### src/rtl/link_fault_sequencer.sv
// Link fault sequencer for the reconciliation layer between the MAC-side XGMII
// and the PCS encoder. It watches the RX column stream for Local/Remote Fault
// sequence ordered sets and substitutes the TX column stream with Remote Fault
// or Idle columns while a fault is active. It only returns to passing MAC data
// on an all-idle column, so a partially sent frame never reaches the PCS.
module link_fault_sequencer #(
    parameter int unsigned WINDOW    = 128,
    parameter int unsigned THRESHOLD = 4
) (
    input  logic        i_clk,
    input  logic        i_reset_n,
    input  logic [31:0] i_rxd,
    input  logic [3:0]  i_rxc,
    input  logic        i_rx_valid,
    input  logic [31:0] i_txd,
    input  logic [3:0]  i_txc,
    input  logic        i_tx_valid,
    output logic [31:0] o_txd,
    output logic [3:0]  o_txc,
    output logic        o_tx_valid,
    output logic [1:0]  o_link_fault,
    output logic        o_tx_truncated
);

    localparam int unsigned CW = $clog2(WINDOW + 1);
    localparam int unsigned SW = $clog2(THRESHOLD + 1);

    localparam logic [31:0] IDLE_D = 32'h07070707;
    localparam logic [3:0]  IDLE_C = 4'hF;
    localparam logic [31:0] RF_D   = 32'h0200009C;
    localparam logic [3:0]  RF_C   = 4'h1;

    typedef enum logic [1:0] {
        FT_NONE = 2'b00,
        FT_LF   = 2'b01,
        FT_RF   = 2'b10
    } fault_e;

    typedef enum logic [1:0] {
        TX_PASS,
        TX_RF,
        TX_IDLE
    } tx_state_e;

    logic [CW-1:0] col_cnt_q, col_cnt_d;
    logic [SW-1:0] seq_cnt_q, seq_cnt_d;
    fault_e        last_type_q, last_type_d;
    fault_e        link_fault_q, link_fault_d;
    tx_state_e     state_q, state_d;
    logic          in_frame_q, in_frame_d;
    logic [31:0]   txd_q, txd_d;
    logic [3:0]    txc_q, txc_d;
    logic          tx_valid_q, tx_valid_d;
    logic          trunc_q, trunc_d;

    logic          rx_is_fault;
    fault_e        rx_type;
    logic          tx_col_idle;

    // Classify the RX column: only an exact LF/RF sequence ordered set counts.
    always_comb begin
        rx_is_fault = 1'b0;
        rx_type     = FT_NONE;
        if (i_rxc == 4'b0001 && i_rxd[7:0] == 8'h9C && i_rxd[23:8] == 16'h0000) begin
            if (i_rxd[31:24] == 8'h01) begin
                rx_is_fault = 1'b1;
                rx_type     = FT_LF;
            end else if (i_rxd[31:24] == 8'h02) begin
                rx_is_fault = 1'b1;
                rx_type     = FT_RF;
            end
        end
    end

    // Count same-type fault sequences and the non-fault gap between them.
    always_comb begin
        col_cnt_d    = col_cnt_q;
        seq_cnt_d    = seq_cnt_q;
        last_type_d  = last_type_q;
        link_fault_d = link_fault_q;
        if (i_rx_valid) begin
            if (rx_is_fault) begin
                if (rx_type == last_type_q && col_cnt_q < CW'(WINDOW)) begin
                    if (seq_cnt_q < SW'(THRESHOLD)) begin
                        seq_cnt_d = seq_cnt_q + SW'(1);
                    end
                end else begin
                    seq_cnt_d = SW'(1);
                end
                last_type_d = rx_type;
                col_cnt_d   = '0;
                if (seq_cnt_d == SW'(THRESHOLD)) begin
                    link_fault_d = rx_type;
                end
            end else if (col_cnt_q < CW'(WINDOW)) begin
                col_cnt_d = col_cnt_q + CW'(1);
                if (col_cnt_d == CW'(WINDOW)) begin
                    seq_cnt_d    = '0;
                    last_type_d  = FT_NONE;
                    link_fault_d = FT_NONE;
                end
            end
        end
    end

    assign tx_col_idle = (i_txc == IDLE_C) && (i_txd == IDLE_D);

    // TX sequencing: next state picks the column content, so substitution
    // starts on the same column that triggers the transition.
    always_comb begin
        state_d    = state_q;
        in_frame_d = in_frame_q;
        txd_d      = txd_q;
        txc_d      = txc_q;
        tx_valid_d = i_tx_valid;
        trunc_d    = 1'b0;
        if (i_tx_valid) begin
            if (i_txc[0] && i_txd[7:0] == 8'hFB) begin
                in_frame_d = 1'b1;
            end
            for (int unsigned l = 0; l < 4; l++) begin
                if (i_txc[l] && i_txd[8*l +: 8] == 8'hFD) begin
                    in_frame_d = 1'b0;
                end
            end
            case (state_q)
                TX_PASS: begin
                    if (link_fault_q == FT_LF)      state_d = TX_RF;
                    else if (link_fault_q == FT_RF) state_d = TX_IDLE;
                end
                TX_RF: begin
                    if (link_fault_q == FT_RF)                       state_d = TX_IDLE;
                    else if (link_fault_q == FT_NONE && tx_col_idle) state_d = TX_PASS;
                end
                TX_IDLE: begin
                    if (link_fault_q == FT_LF)                       state_d = TX_RF;
                    else if (link_fault_q == FT_NONE && tx_col_idle) state_d = TX_PASS;
                end
                default: state_d = TX_PASS;
            endcase
            if (state_q == TX_PASS && state_d != TX_PASS) begin
                trunc_d    = in_frame_q;
                in_frame_d = 1'b0;
            end
            case (state_d)
                TX_RF: begin
                    txd_d = RF_D;
                    txc_d = RF_C;
                end
                TX_IDLE: begin
                    txd_d = IDLE_D;
                    txc_d = IDLE_C;
                end
                default: begin
                    txd_d = i_txd;
                    txc_d = i_txc;
                end
            endcase
        end
    end

    // State and output registers.
    always_ff @(posedge i_clk or negedge i_reset_n) begin
        if (!i_reset_n) begin
            col_cnt_q    <= '0;
            seq_cnt_q    <= '0;
            last_type_q  <= FT_NONE;
            link_fault_q <= FT_NONE;
            state_q      <= TX_PASS;
            in_frame_q   <= 1'b0;
            txd_q        <= IDLE_D;
            txc_q        <= IDLE_C;
            tx_valid_q   <= 1'b0;
            trunc_q      <= 1'b0;
        end else begin
            col_cnt_q    <= col_cnt_d;
            seq_cnt_q    <= seq_cnt_d;
            last_type_q  <= last_type_d;
            link_fault_q <= link_fault_d;
            state_q      <= state_d;
            in_frame_q   <= in_frame_d;
            txd_q        <= txd_d;
            txc_q        <= txc_d;
            tx_valid_q   <= tx_valid_d;
            trunc_q      <= trunc_d;
        end
    end

    assign o_txd          = txd_q;
    assign o_txc          = txc_q;
    assign o_tx_valid     = tx_valid_q;
    assign o_link_fault   = link_fault_q;
    assign o_tx_truncated = trunc_q;

endmodule

### config.mk
export PLATFORM = asap7
export DESIGN_NAME = link_fault_sequencer
export DESIGN_NICKNAME = d
export VERILOG_FILES = /design/src/rtl/link_fault_sequencer.sv
export SDC_FILE = /design/constraint.sdc
export NUM_CORES = 1
export LEC_CHECK = 0
export ABC_AREA = 1
export BUFFER_PORTS_ARGS = -buffer_cell BUFx4_ASAP7_75t_R
export CORE_ASPECT_RATIO = 0.5
export CORE_UTILIZATION = 40
export CORNER = WC
export DETAILED_ROUTE_END_ITERATION = 16
export PLACE_DENSITY = 0.65
export SLEW_MARGIN = 0
export SYNTH_ARGS = -nofsm -noshare
export SYNTH_HDL_FRONTEND = slang
export SYNTH_SLANG_ARGS = --single-unit
### constraint.sdc
# times in ps, capacitances in fF
create_clock -name i_clk -period 680 [get_ports i_clk]
set_input_delay 34 -clock i_clk [delete_from_list [all_inputs] [get_ports i_clk]]
set_output_delay 34 -clock i_clk [all_outputs]
set_load 2 [all_outputs]
# Word level (Yosys, flattened, before mapping)
# Index checks and enable logic that the tools add are counted.
[totals]
ff_bits = 56
latch_bits = 0
ram_bits = 0
rom_bits = 0
memories = 0
[classes]
addsub = 2
mul = 0
n_div = 0
n_lt_le_gt_ge = 2
n_eq_ne = 21
shift = 0
n_mux = 37
bitwise_logic = 0
n_reduce_logical = 22
[ops]
columns = ["cell", "count"]
rows = [
  ["$pmux W32 S2", 1],
  ["$eq A8 B8 Y1 const B", 7],
  ["$eq A32 B27 Y1 const B", 1],
  ["$mux W2", 14],
  ["$mux W3", 7],
  ["$logic_not A16 Y1", 1],
  ["$mux W8", 2],
  ["$logic_and A1 B1 Y1", 11],
  ["$mux W1", 11],
  ["$add A8 B1 Y8 const B", 1],
  ["$eq A8 B1 Y1 const B", 1],
  ["$eq A8 B2 Y1 const B", 1],
  ["$lt A8 B8 Y1 const B", 1],
  ["$pmux W4 S2", 1],
  ["$eq A2 B1 Y1 const B", 3],
  ["$eq A2 B2 Y1 const B", 3],
  ["$pmux W2 S3", 1],
  ["$reduce_bool A2 Y1", 3],
  ["$reduce_bool A6 Y1", 1],
  ["$eq A4 B1 Y1 const B", 1],
  ["$eq A4 B4 Y1 const B", 1],
  ["$logic_not A2 Y1", 2],
  ["$reduce_and A2 Y1", 2],
  ["$reduce_and A4 Y1", 1],
  ["other kinds (6)", 6],
]

# Depth between registers and ports, before layout
# Gate-level depths: netlist of run 1.
[depth]
word_depth = 12
depth_mapped = 13
depth_no_buf = 13

# Worst setup path before layout of run 1
# No wires, ideal clock.
[synth_path]
path_kind = "register -> register"
start = "reg col_cnt_q[0]"
end = "reg link_fault_q[0] (netlist: o_link_fault[0])"
arrival_ps = 421.0
setup_slack_ps = 222.8
stages_incl_launch_ff = 11
path_buffers = 0
cell_sequence = "DFFASRHQNx1 -> INVx1 -> AND3x2 -> NAND2x2 -> NOR2x2 -> AND3x4 -> AND2x4 -> AOI21x1 -> AOI21x1 -> NAND3x1 -> NAND2x2"
[synth_between]
elab_chain_cells = 8
elab_cells_between_ends = 12
[synth_rtl]
columns = ["element", "line_no", "text"]
rows = [
  ["start: declaration", "45", "logic [CW-1:0] col_cnt_q, col_cnt_d;"],
  ["start signal: assignment", "176", "col_cnt_q <= col_cnt_d;"],
  ["$lt A8 B8 Y1", "83, 95", ""],
  ["$logic_and A1 B1 Y1", "83", "if (rx_type == last_type_q && col_cnt_q < CW'(WINDOW)) begin"],
  ["$mux W3", "83", ""],
  ["$mux W3", "82", "if (rx_is_fault) begin"],
  ["$mux W3", "81", "if (i_rx_valid) begin"],
  ["$eq A3 B3 Y1", "92", "if (seq_cnt_d == SW'(THRESHOLD)) begin"],
  ["$ne A2 B1 Y1 (no source line)", "n/a", ""],
  ["$reduce_and A4 Y1 (no source line) (*)", "n/a", ""],
  ["end signal: assignment", "179", "link_fault_q <= link_fault_d;"],
  ["end: declaration", "48", "fault_e link_fault_q, link_fault_d;"],
]
# Every way passes the cells marked *; elsewhere a longest branch is shown, timed or not. The select of a mux whose other input is x is not followed.
# A chain may end at the register's enable or synchronous reset.

# Worst setup path in the final report of run 1
[layout_path]
start = "reg link_fault_q[1] (netlist: o_link_fault[1])"
end = "reg txd_q[15] (netlist: o_txd[15])"
[layout_between]
elab_chain_cells = 8
elab_cells_between_ends = 14
[layout_rtl]
columns = ["element", "line_no", "text"]
rows = [
  ["$logic_not A2 Y1", "133, 137", ""],
  ["$logic_and A1 B1 Y1", "133, 137", ""],
  ["$mux W2", "133, 137", ""],
  ["$mux W2, on equally long branches", "136, 132", ""],
  ["$pmux W2 S3 (*)", "126", "case (state_q)"],
  ["$mux W2 (*)", "117", "if (i_tx_valid) begin"],
  ["$eq A2 B2 Y1 or $eq A2 B1 Y1 (tied branches)", "145", "case (state_d)"],
  ["$pmux W32 S2 (*)", "145", ""],
  ["end signal: assignment", "182", "txd_q <= txd_d;"],
  ["end: declaration", "51", "logic [31:0] txd_q, txd_d;"],
]
# Marks and branches as above.

==> results_dict.tcl, run 1 <==
set metrics [dict create \
    via_per_inst 5.98 \
    syn_area_sq_um 55.9 \
    n_antenna_cell 0 \
    drtIter0Drc 60 \
    hpwl_um 985 \
    grt_pass1_wl_um 2010 \
    io_pins 116 \
    routed_wl_um 1220 \
    grt_usage_pct 7.98 \
    cpPeakStageDelay_ps 105 \
    fillers 776 \
    hold_viol_final 0 \
    end_kind "flip-flop" \
    tightest_slew_ps 218 \
    drive_above_1_share_pct 35.1 \
    coreArea_sq_um 135 \
    maxCapViolCount 0 \
    ys_warn_count 1 \
    yosysSeqAreaShare_pct 38.0 \
    multi_input_area_sq_um 29.0 \
    grt_overflow 0 \
    register_area_sq_um 21.2 \
    critical_path_buf_inv_count 1 \
    grt_pass1_vias 4338 \
    crit_path_start_kind "flip-flop" \
    max_clock_freq_mhz 1870 \
    grt_max_degree 32 \
    crit_top_cell "AND3x1" \
    period_needed_ps 534 \
    initial_utilization_pct 41.4 \
    area_delta_synth_final_pct 34.7 \
    antenna_left 0 \
    critPathKind "reg2reg" \
    powerDensity_nw_per_um2 3410 \
    cts_hold_buf 41 \
    fin_crit_sh_pct 78.5 \
    num_vias 4263 \
    wl_per_cell_um 1.71 \
    clock-root-buffer "BUFx4" \
    ctsLongestPathBuffers 2 \
    drtPass1Iterations 3 \
    ys_types 37 \
    synth_seq_cells 56 \
    chipHeight_um 10.4 \
    fin_area_sq_um 75.3 \
    hp-class "in2reg" \
    cts_made_buffers 5 \
    cp_slowest_cell "DFFASRHQNx1" \
    io_buffers 115 \
    slew_headroom_pct 31.9 \
    cts_tree "built" \
    path_max_fanout 13 \
    netlist_instances 441 \
    dieArea_sq_um 194 \
    cts_resized 0 \
    drv_slew 0 \
    insertion_delay_ps 86 \
    cp_cell_sequence "AND4x1 -> AND3x1 -> AND3x1 -> NAND2x1 -> AOI21x1 -> NOR2x1 -> BUFx2 -> OAI21x1" \
    skew_ps 6.12 \
    place_congestion 0.554 \
    rsz0062_at_grt "false" \
    postCtsSetupRepairBufs 0 \
    nets 728 \
    avgSynthCellArea_sq_um 0.127 \
    cp.required_ps 734 \
    placedCellCount 664 \
    instances_no_fill 713 \
    ir_worst_vdd_v 0.00173 \
    cts.sinks 56 \
    total_power_mw 0.256 \
    h-tree-depth 2 \
    setup_viol 0 \
    crit_family "simple AND/OR/NAND/NOR gates" \
    p_leak_nw 791 \
    placed_area_sq_um 71.2 \
    drt_drc_violations_left 0 \
    arrival_ps 588 \
    fin_util_pct 55.7 \
    rows 30 \
    fin_tns_setup_ps 0 \
    clk_pin_slew_ps 47 \
    die_x_um 18.7 \
    status "completed" \
]
state kept, by name (all words and copies together), names as in the netlist:
signal	cells
o_tx_valid	1
seq_cnt_q	3
o_txd	32
o_tx_truncated	1
col_cnt_q	8
in_frame_q	1
o_link_fault	2
last_type_q	2
state_q	2
o_txc	4
area by class of cell:
| class | count | share of cell area (%) |
|---|---|---|
| Timing Repair Buffer | 161 | 20.1 |
| Tie cell | 56 | 3.25 |
| Tap cell | 60 | 2.32 |
| Inverter | 102 | 6.18 |
| Sequential cell | 56 | 28.2 |
| Multi-Input combinational cell | 270 | 38.5 |
| Clock buffer | 8 | 1.45 |
Yosys cell counts:
cell | number | area (sq um)
NOR2x1 | 51 | 4.46
AND5x1 | 2 | 0.233
OAI22x1 | 13 | 1.90
AND2x2 | 11 | 0.962
AND4x1 | 8 | 0.816
DFFASRHQNx1 | 56 | 21.2
AND2x4 | 1 | 0.146
OA22x2 | 1 | 0.146
INVx2 | 9 | 0.525
OA21x2 | 6 | 0.612
XOR2x1 | 1 | 0.175
NOR2x2 | 6 | 0.875
BUFx3 | 5 | 0.437
NAND2x2 | 16 | 2.33
NAND2x1 | 52 | 4.55
AND2x6 | 1 | 0.175
NAND3x1 | 7 | 1.12
OAI21x1 | 33 | 3.85
AND3x4 | 1 | 0.204
INVx4 | 1 | 0.0875
XNOR2x2 | 1 | 0.160
AO32x1 | 3 | 0.350
OR4x1 | 9 | 0.919
BUFx2 | 6 | 0.437
NOR3x2 | 1 | 0.292
AO22x1 | 3 | 0.394
AND3x1 | 14 | 1.22
TIEHIx1 | 1 | 0.0437
AO21x1 | 7 | 0.612
AOI21x1 | 14 | 1.63
AOI22x1 | 1 | 0.146
BUFx4f | 1 | 0.117
AND3x2 | 2 | 0.204
OR2x2 | 1 | 0.0875
INVx1 | 92 | 4.02
XOR2x2 | 1 | 0.160
OR3x1 | 3 | 0.262
cells in the final DEF (no fill, tap or decap), drive strengths merged, types with 2 or more instances in the layout:
| master | instances |
|---|---|
| AND2 | 13 |
| TIEHI | 56 |
| INV | 102 |
| DFFASRHQN | 56 |
| OR3 | 3 |
| NAND2 | 68 |
| AND4 | 8 |
| OR4 | 9 |
| AO21 | 7 |
| OA21 | 6 |
| AO32 | 3 |
| NOR2 | 57 |
| OAI22 | 13 |
| AND3 | 17 |
| AOI21 | 14 |
| BUF | 169 |
| NAND3 | 7 |
| OAI21 | 33 |
| AO22 | 3 |
| XOR2 | 2 |
| AND5 | 2 |
worst reg2reg max path, stage by stage (launching register included):
cell	delay, ps
DFFASRHQNx1	105
AND4x1	52
AND3x1	46
AND3x1	44
NAND2x1	16
AOI21x1	26
NOR2x1	79
BUFx2	99
OAI21x1	36
kinds of logic (layout without fill, tap and decap cells):
| family | count (synthesis) | count (layout) | share of synthesized area, % |
|---|---|---|---|
| flip-flops | 56 | 56 | 38.0 |
| buffers and inverters | 114 | 271 | 10.1 |
| AO/OA/AOI/OAI | 81 | 81 | 17.2 |
| AND/OR/NAND/NOR | 186 | 186 | 33.8 |
| XOR/XNOR | 3 | 3 | 0.887 |
| other | 1 | 56 | 0.0782 |
final timing paths:
kind	from	cells after the start	to	slack, ps
max	o_link_fault[1]	8	o_txd[15]	146
max in group asynchronous	i_reset_n	4	o_txd[17]	519
min	i_txc[1]	4	o_txc[1]	8
max reg2reg	o_link_fault[1]	8	o_txd[15]	146
min reg2reg	o_txc[0]	3	o_txc[0]	98
min in group asynchronous	i_reset_n	3	o_txd[11]	8
layer usage:
metal	global-route usage [%]	up-vias	wire (um)
M1	-	1744	-
M2	18.3	2230	477
M3	15.5	224	570
M4	2.75	65	114
M5	2.62	0	57
M6	0	0	0
M7	0	-	0
metrics by stage:
stage | setup WS [ps] | hold slack (ps)
after global placement | 159 | 80.4
after detailed placement | 149 | 80.2
final | 146 | 7.70
after CTS | 144 | 6.90
after global routing | 123 | 4.62
after floorplan | 223 | -8.84
power by group:
group	switching, mW	leakage, nW	internal, mW
Clock	0.0235	20.0	0.0240
Combinational	0.0625	640	0.0520
Sequential	0.00722	131	0.0864
(Power assumes the default switching activity.)
==> run 2, diff against run 1 <==
Settings changed: ABC_AREA 1 to 0, PLACE_DENSITY 0.65 to 0.69.
Clock period 680 ps to 490 ps, I/O delays scaled along.
==> run 2 against run 1 <==
  * Synthesized cell count shrank 23%
  * Fmax grew 14%
  * Critical path depth shrank 2
  * Wire length shrank 3.9%
  * Worst hold slack lost 6.1 ps
  * Largest power group is now registers
  * Critical path type unchanged
  * Highest routed layer is now M7
  * Clock skew grew 1.6 ps
  * Register-to-register slack lost 130 ps
  * Synthesized area shrank 16%
  * Die area shrank 13%
==> results_dict.tcl, run 2 <==
set metrics [dict create \
    status "completed" \
    arrival_ps 554 \
    cts_tree "built" \
    powerDensity_nw_per_um2 3780 \
    path_max_fanout 5 \
    async_flop_share_pct 100 \
    yosysSeqAreaShare_pct 45.0 \
    layout_common_cells "BUFx4 (120), BUFx2 (87), INVx1 (65)" \
    synth_common_cells "INVx1 (68), DFFASRHQNx1 (56), AO22x1 (30)" \
    cp.required_ps 574 \
    antenna_left 0 \
    m2_length_um 417 \
    grt_max_degree 49 \
    synth_top_area_cell "DFFASRHQNx1" \
    drtIter0Drc 112 \
    highest_layer "M7" \
    p_leak_nw 692 \
    dieArea_sq_um 168 \
    area_delta_synth_final_pct 46.0 \
    fin_crit_sh_pct 96.0 \
    die_x_um 17.3 \
    fillers 624 \
    ctsLongestPathBuffers 2 \
    grt_pass1_vias 4084 \
    netlist_instances 340 \
    setup_viol 0 \
    m3WireLength_um 552 \
    clk_pin_slew_ps 51 \
    ir_worst_vdd_v 0.00142 \
    synth_top_area_share_pct 45.0 \
    num_vias 4258 \
    io_pins 116 \
    drive_above_1_share_pct 42.2 \
    largest_register_ff_count 32 \
    hp-class "in2reg" \
    rsz0062_at_grt "false" \
    skew_ps 7.76 \
    n_antenna_cell 0 \
    cp_cell_sequence "OR4x1 -> OR4x1 -> OA33x2 -> OR3x1 -> AO21x1 -> OA211x2" \
    insertion_delay_ps 90 \
    rows 28 \
    drv_slew 0 \
    max_clock_freq_mhz 2130 \
    cts.sinks 56 \
    place_congestion 0.568 \
    yosysMostFrequentCell "INVx1" \
    synth-main-ff-cell "DFFASRHQNx1" \
    maxCapViolCount 0 \
    crit_path_start_kind "flip-flop" \
    critPathKind "reg2reg" \
    fin_util_pct 59.6 \
    nets 665 \
    synthTopCellsByArea "DFFASRHQNx1 (45%), AO22x1 (8.4%), INVx1 (6.3%), OR4x1 (5.4%), NAND2x1 (4.1%)" \
    ys_warn_count 1 \
    io_buffers 115 \
    grt_usage_pct 8.58 \
    cts_made_buffers 5 \
    chipHeight_um 9.68 \
    total_power_mw 0.260 \
    coreArea_sq_um 116 \
    h-tree-depth 2 \
    postCtsSetupRepairBufs 0 \
    route.m4.wl_um 118 \
    drt_drc_violations_left 0 \
    syn_area_sq_um 47.1 \
    fin_tns_setup_ps 0 \
    tightest_slew_ps 200 \
    via_per_inst 6.59 \
    cpPeakStageDelay_ps 110 \
    grt_overflow 0 \
    cp_slowest_cell "DFFASRHQNx1" \
    avgSynthCellArea_sq_um 0.139 \
    end_kind "flip-flop" \
    slew_headroom_pct 37.3 \
    drtPass1Iterations 4 \
    hpwl_um 881 \
    cts_resized 0 \
    initial_utilization_pct 40.8 \
    clock-root-buffer "BUFx4" \
    grt_pass1_wl_um 1850 \
    final_common_cell "BUFx4" \
    routed_wl_um 1170 \
    synth_seq_cells 56 \
    period_needed_ps 470 \
    ys_types 35 \
    crit_top_cell "OR4x1" \
    wl_per_cell_um 1.81 \
    hold_viol_final 0 \
]
==> run 2: what timing repair did <==
item                                    in CTS  in global routing
hold endpoints to repair                    77                  3
hold buffers                                65                  3
endpoints found under the setup margin       0                  0
==> run 2: cell families after synthesis <==
family / share of synthesized area [%]
and+or+nand+nor: 23.7
buffers and inverters: 9.68
AOI/OAI and AO/OA: 21.1
other: 0.0928
DFF: 45.0
xor gates and xnor gates: 0.340
==> run 2: layout make-up <==
class | count | area (sq um) | share of cell area (%)
well taps | 56 | 1.63 | 2.37
flip-flops and latches | 56 | 21.2 | 30.9
inverters | 68 | 3.02 | 4.39
clock inverters | 3 | 0.277 | 0.403
repair buffers | 205 | 18.4 | 26.7
tie cells | 56 | 2.45 | 3.56
clock buffers | 5 | 0.510 | 0.742
multi-input cells | 197 | 21.3 | 30.9
==> run 2: power by group <==
part	internal, mW	switching (mW)
sequential	0.102	0.00755
combinational	0.0525	0.0430
clock	0.0175	0.0368
==> run 2: path summary, 6_finish.rpt <==
| kind | start | to | slack [ps] | depth (start not counted) |
|---|---|---|---|---|
| max reg2reg | col_cnt_q[0] | seq_cnt_q[0] | 20 | 6 |
| max in group asynchronous | i_reset_n | o_txd[11] | 353 | 4 |
| max | col_cnt_q[0] | seq_cnt_q[0] | 20 | 6 |
| min | i_txc[0] | o_txc[0] | 2 | 4 |
| min reg2reg | o_txc[3] | o_txc[3] | 83 | 1 |
| min in group asynchronous | i_reset_n | o_txd[23] | 12 | 3 |
==> run 2: worst max-delay path: cells and delay by family, from the launching register on <==
kind               cells  cell delay, ps
and+or+nand+nor        3             192
AOI/OAI and AO/OA      3             164
DFF                    1             110
==> run 2: metal layers <==
| metal | vias to the layer above | track usage (%) |
|---|---|---|
| M4 | 81 | 3.10 |
| M5 | 5 | 3.58 |
| M7 | - | 0.182 |
| M3 | 295 | 17.2 |
| M2 | 2231 | 18.0 |
| M6 | 2 | 0 |
| M1 | 1644 | - |
==> run 2: metrics by stage <==
| stage | setup WS [ps] | std cells | cell area, sq um | hold slack, ps |
|---|---|---|---|---|
| floorplan | -23.2 | 395 | 49.6 | -18.3 |
| global placement | -13.7 | 570 | 63.1 | 57.5 |
| detailed placement | -13.4 | 570 | 63.1 | 57.1 |
| CTS | 20.9 | 643 | 68.6 | 0.272 |
| global route | 9.65 | 646 | 68.8 | 0.0293 |
| finish | 19.8 | 646 | 68.8 | 1.59 |
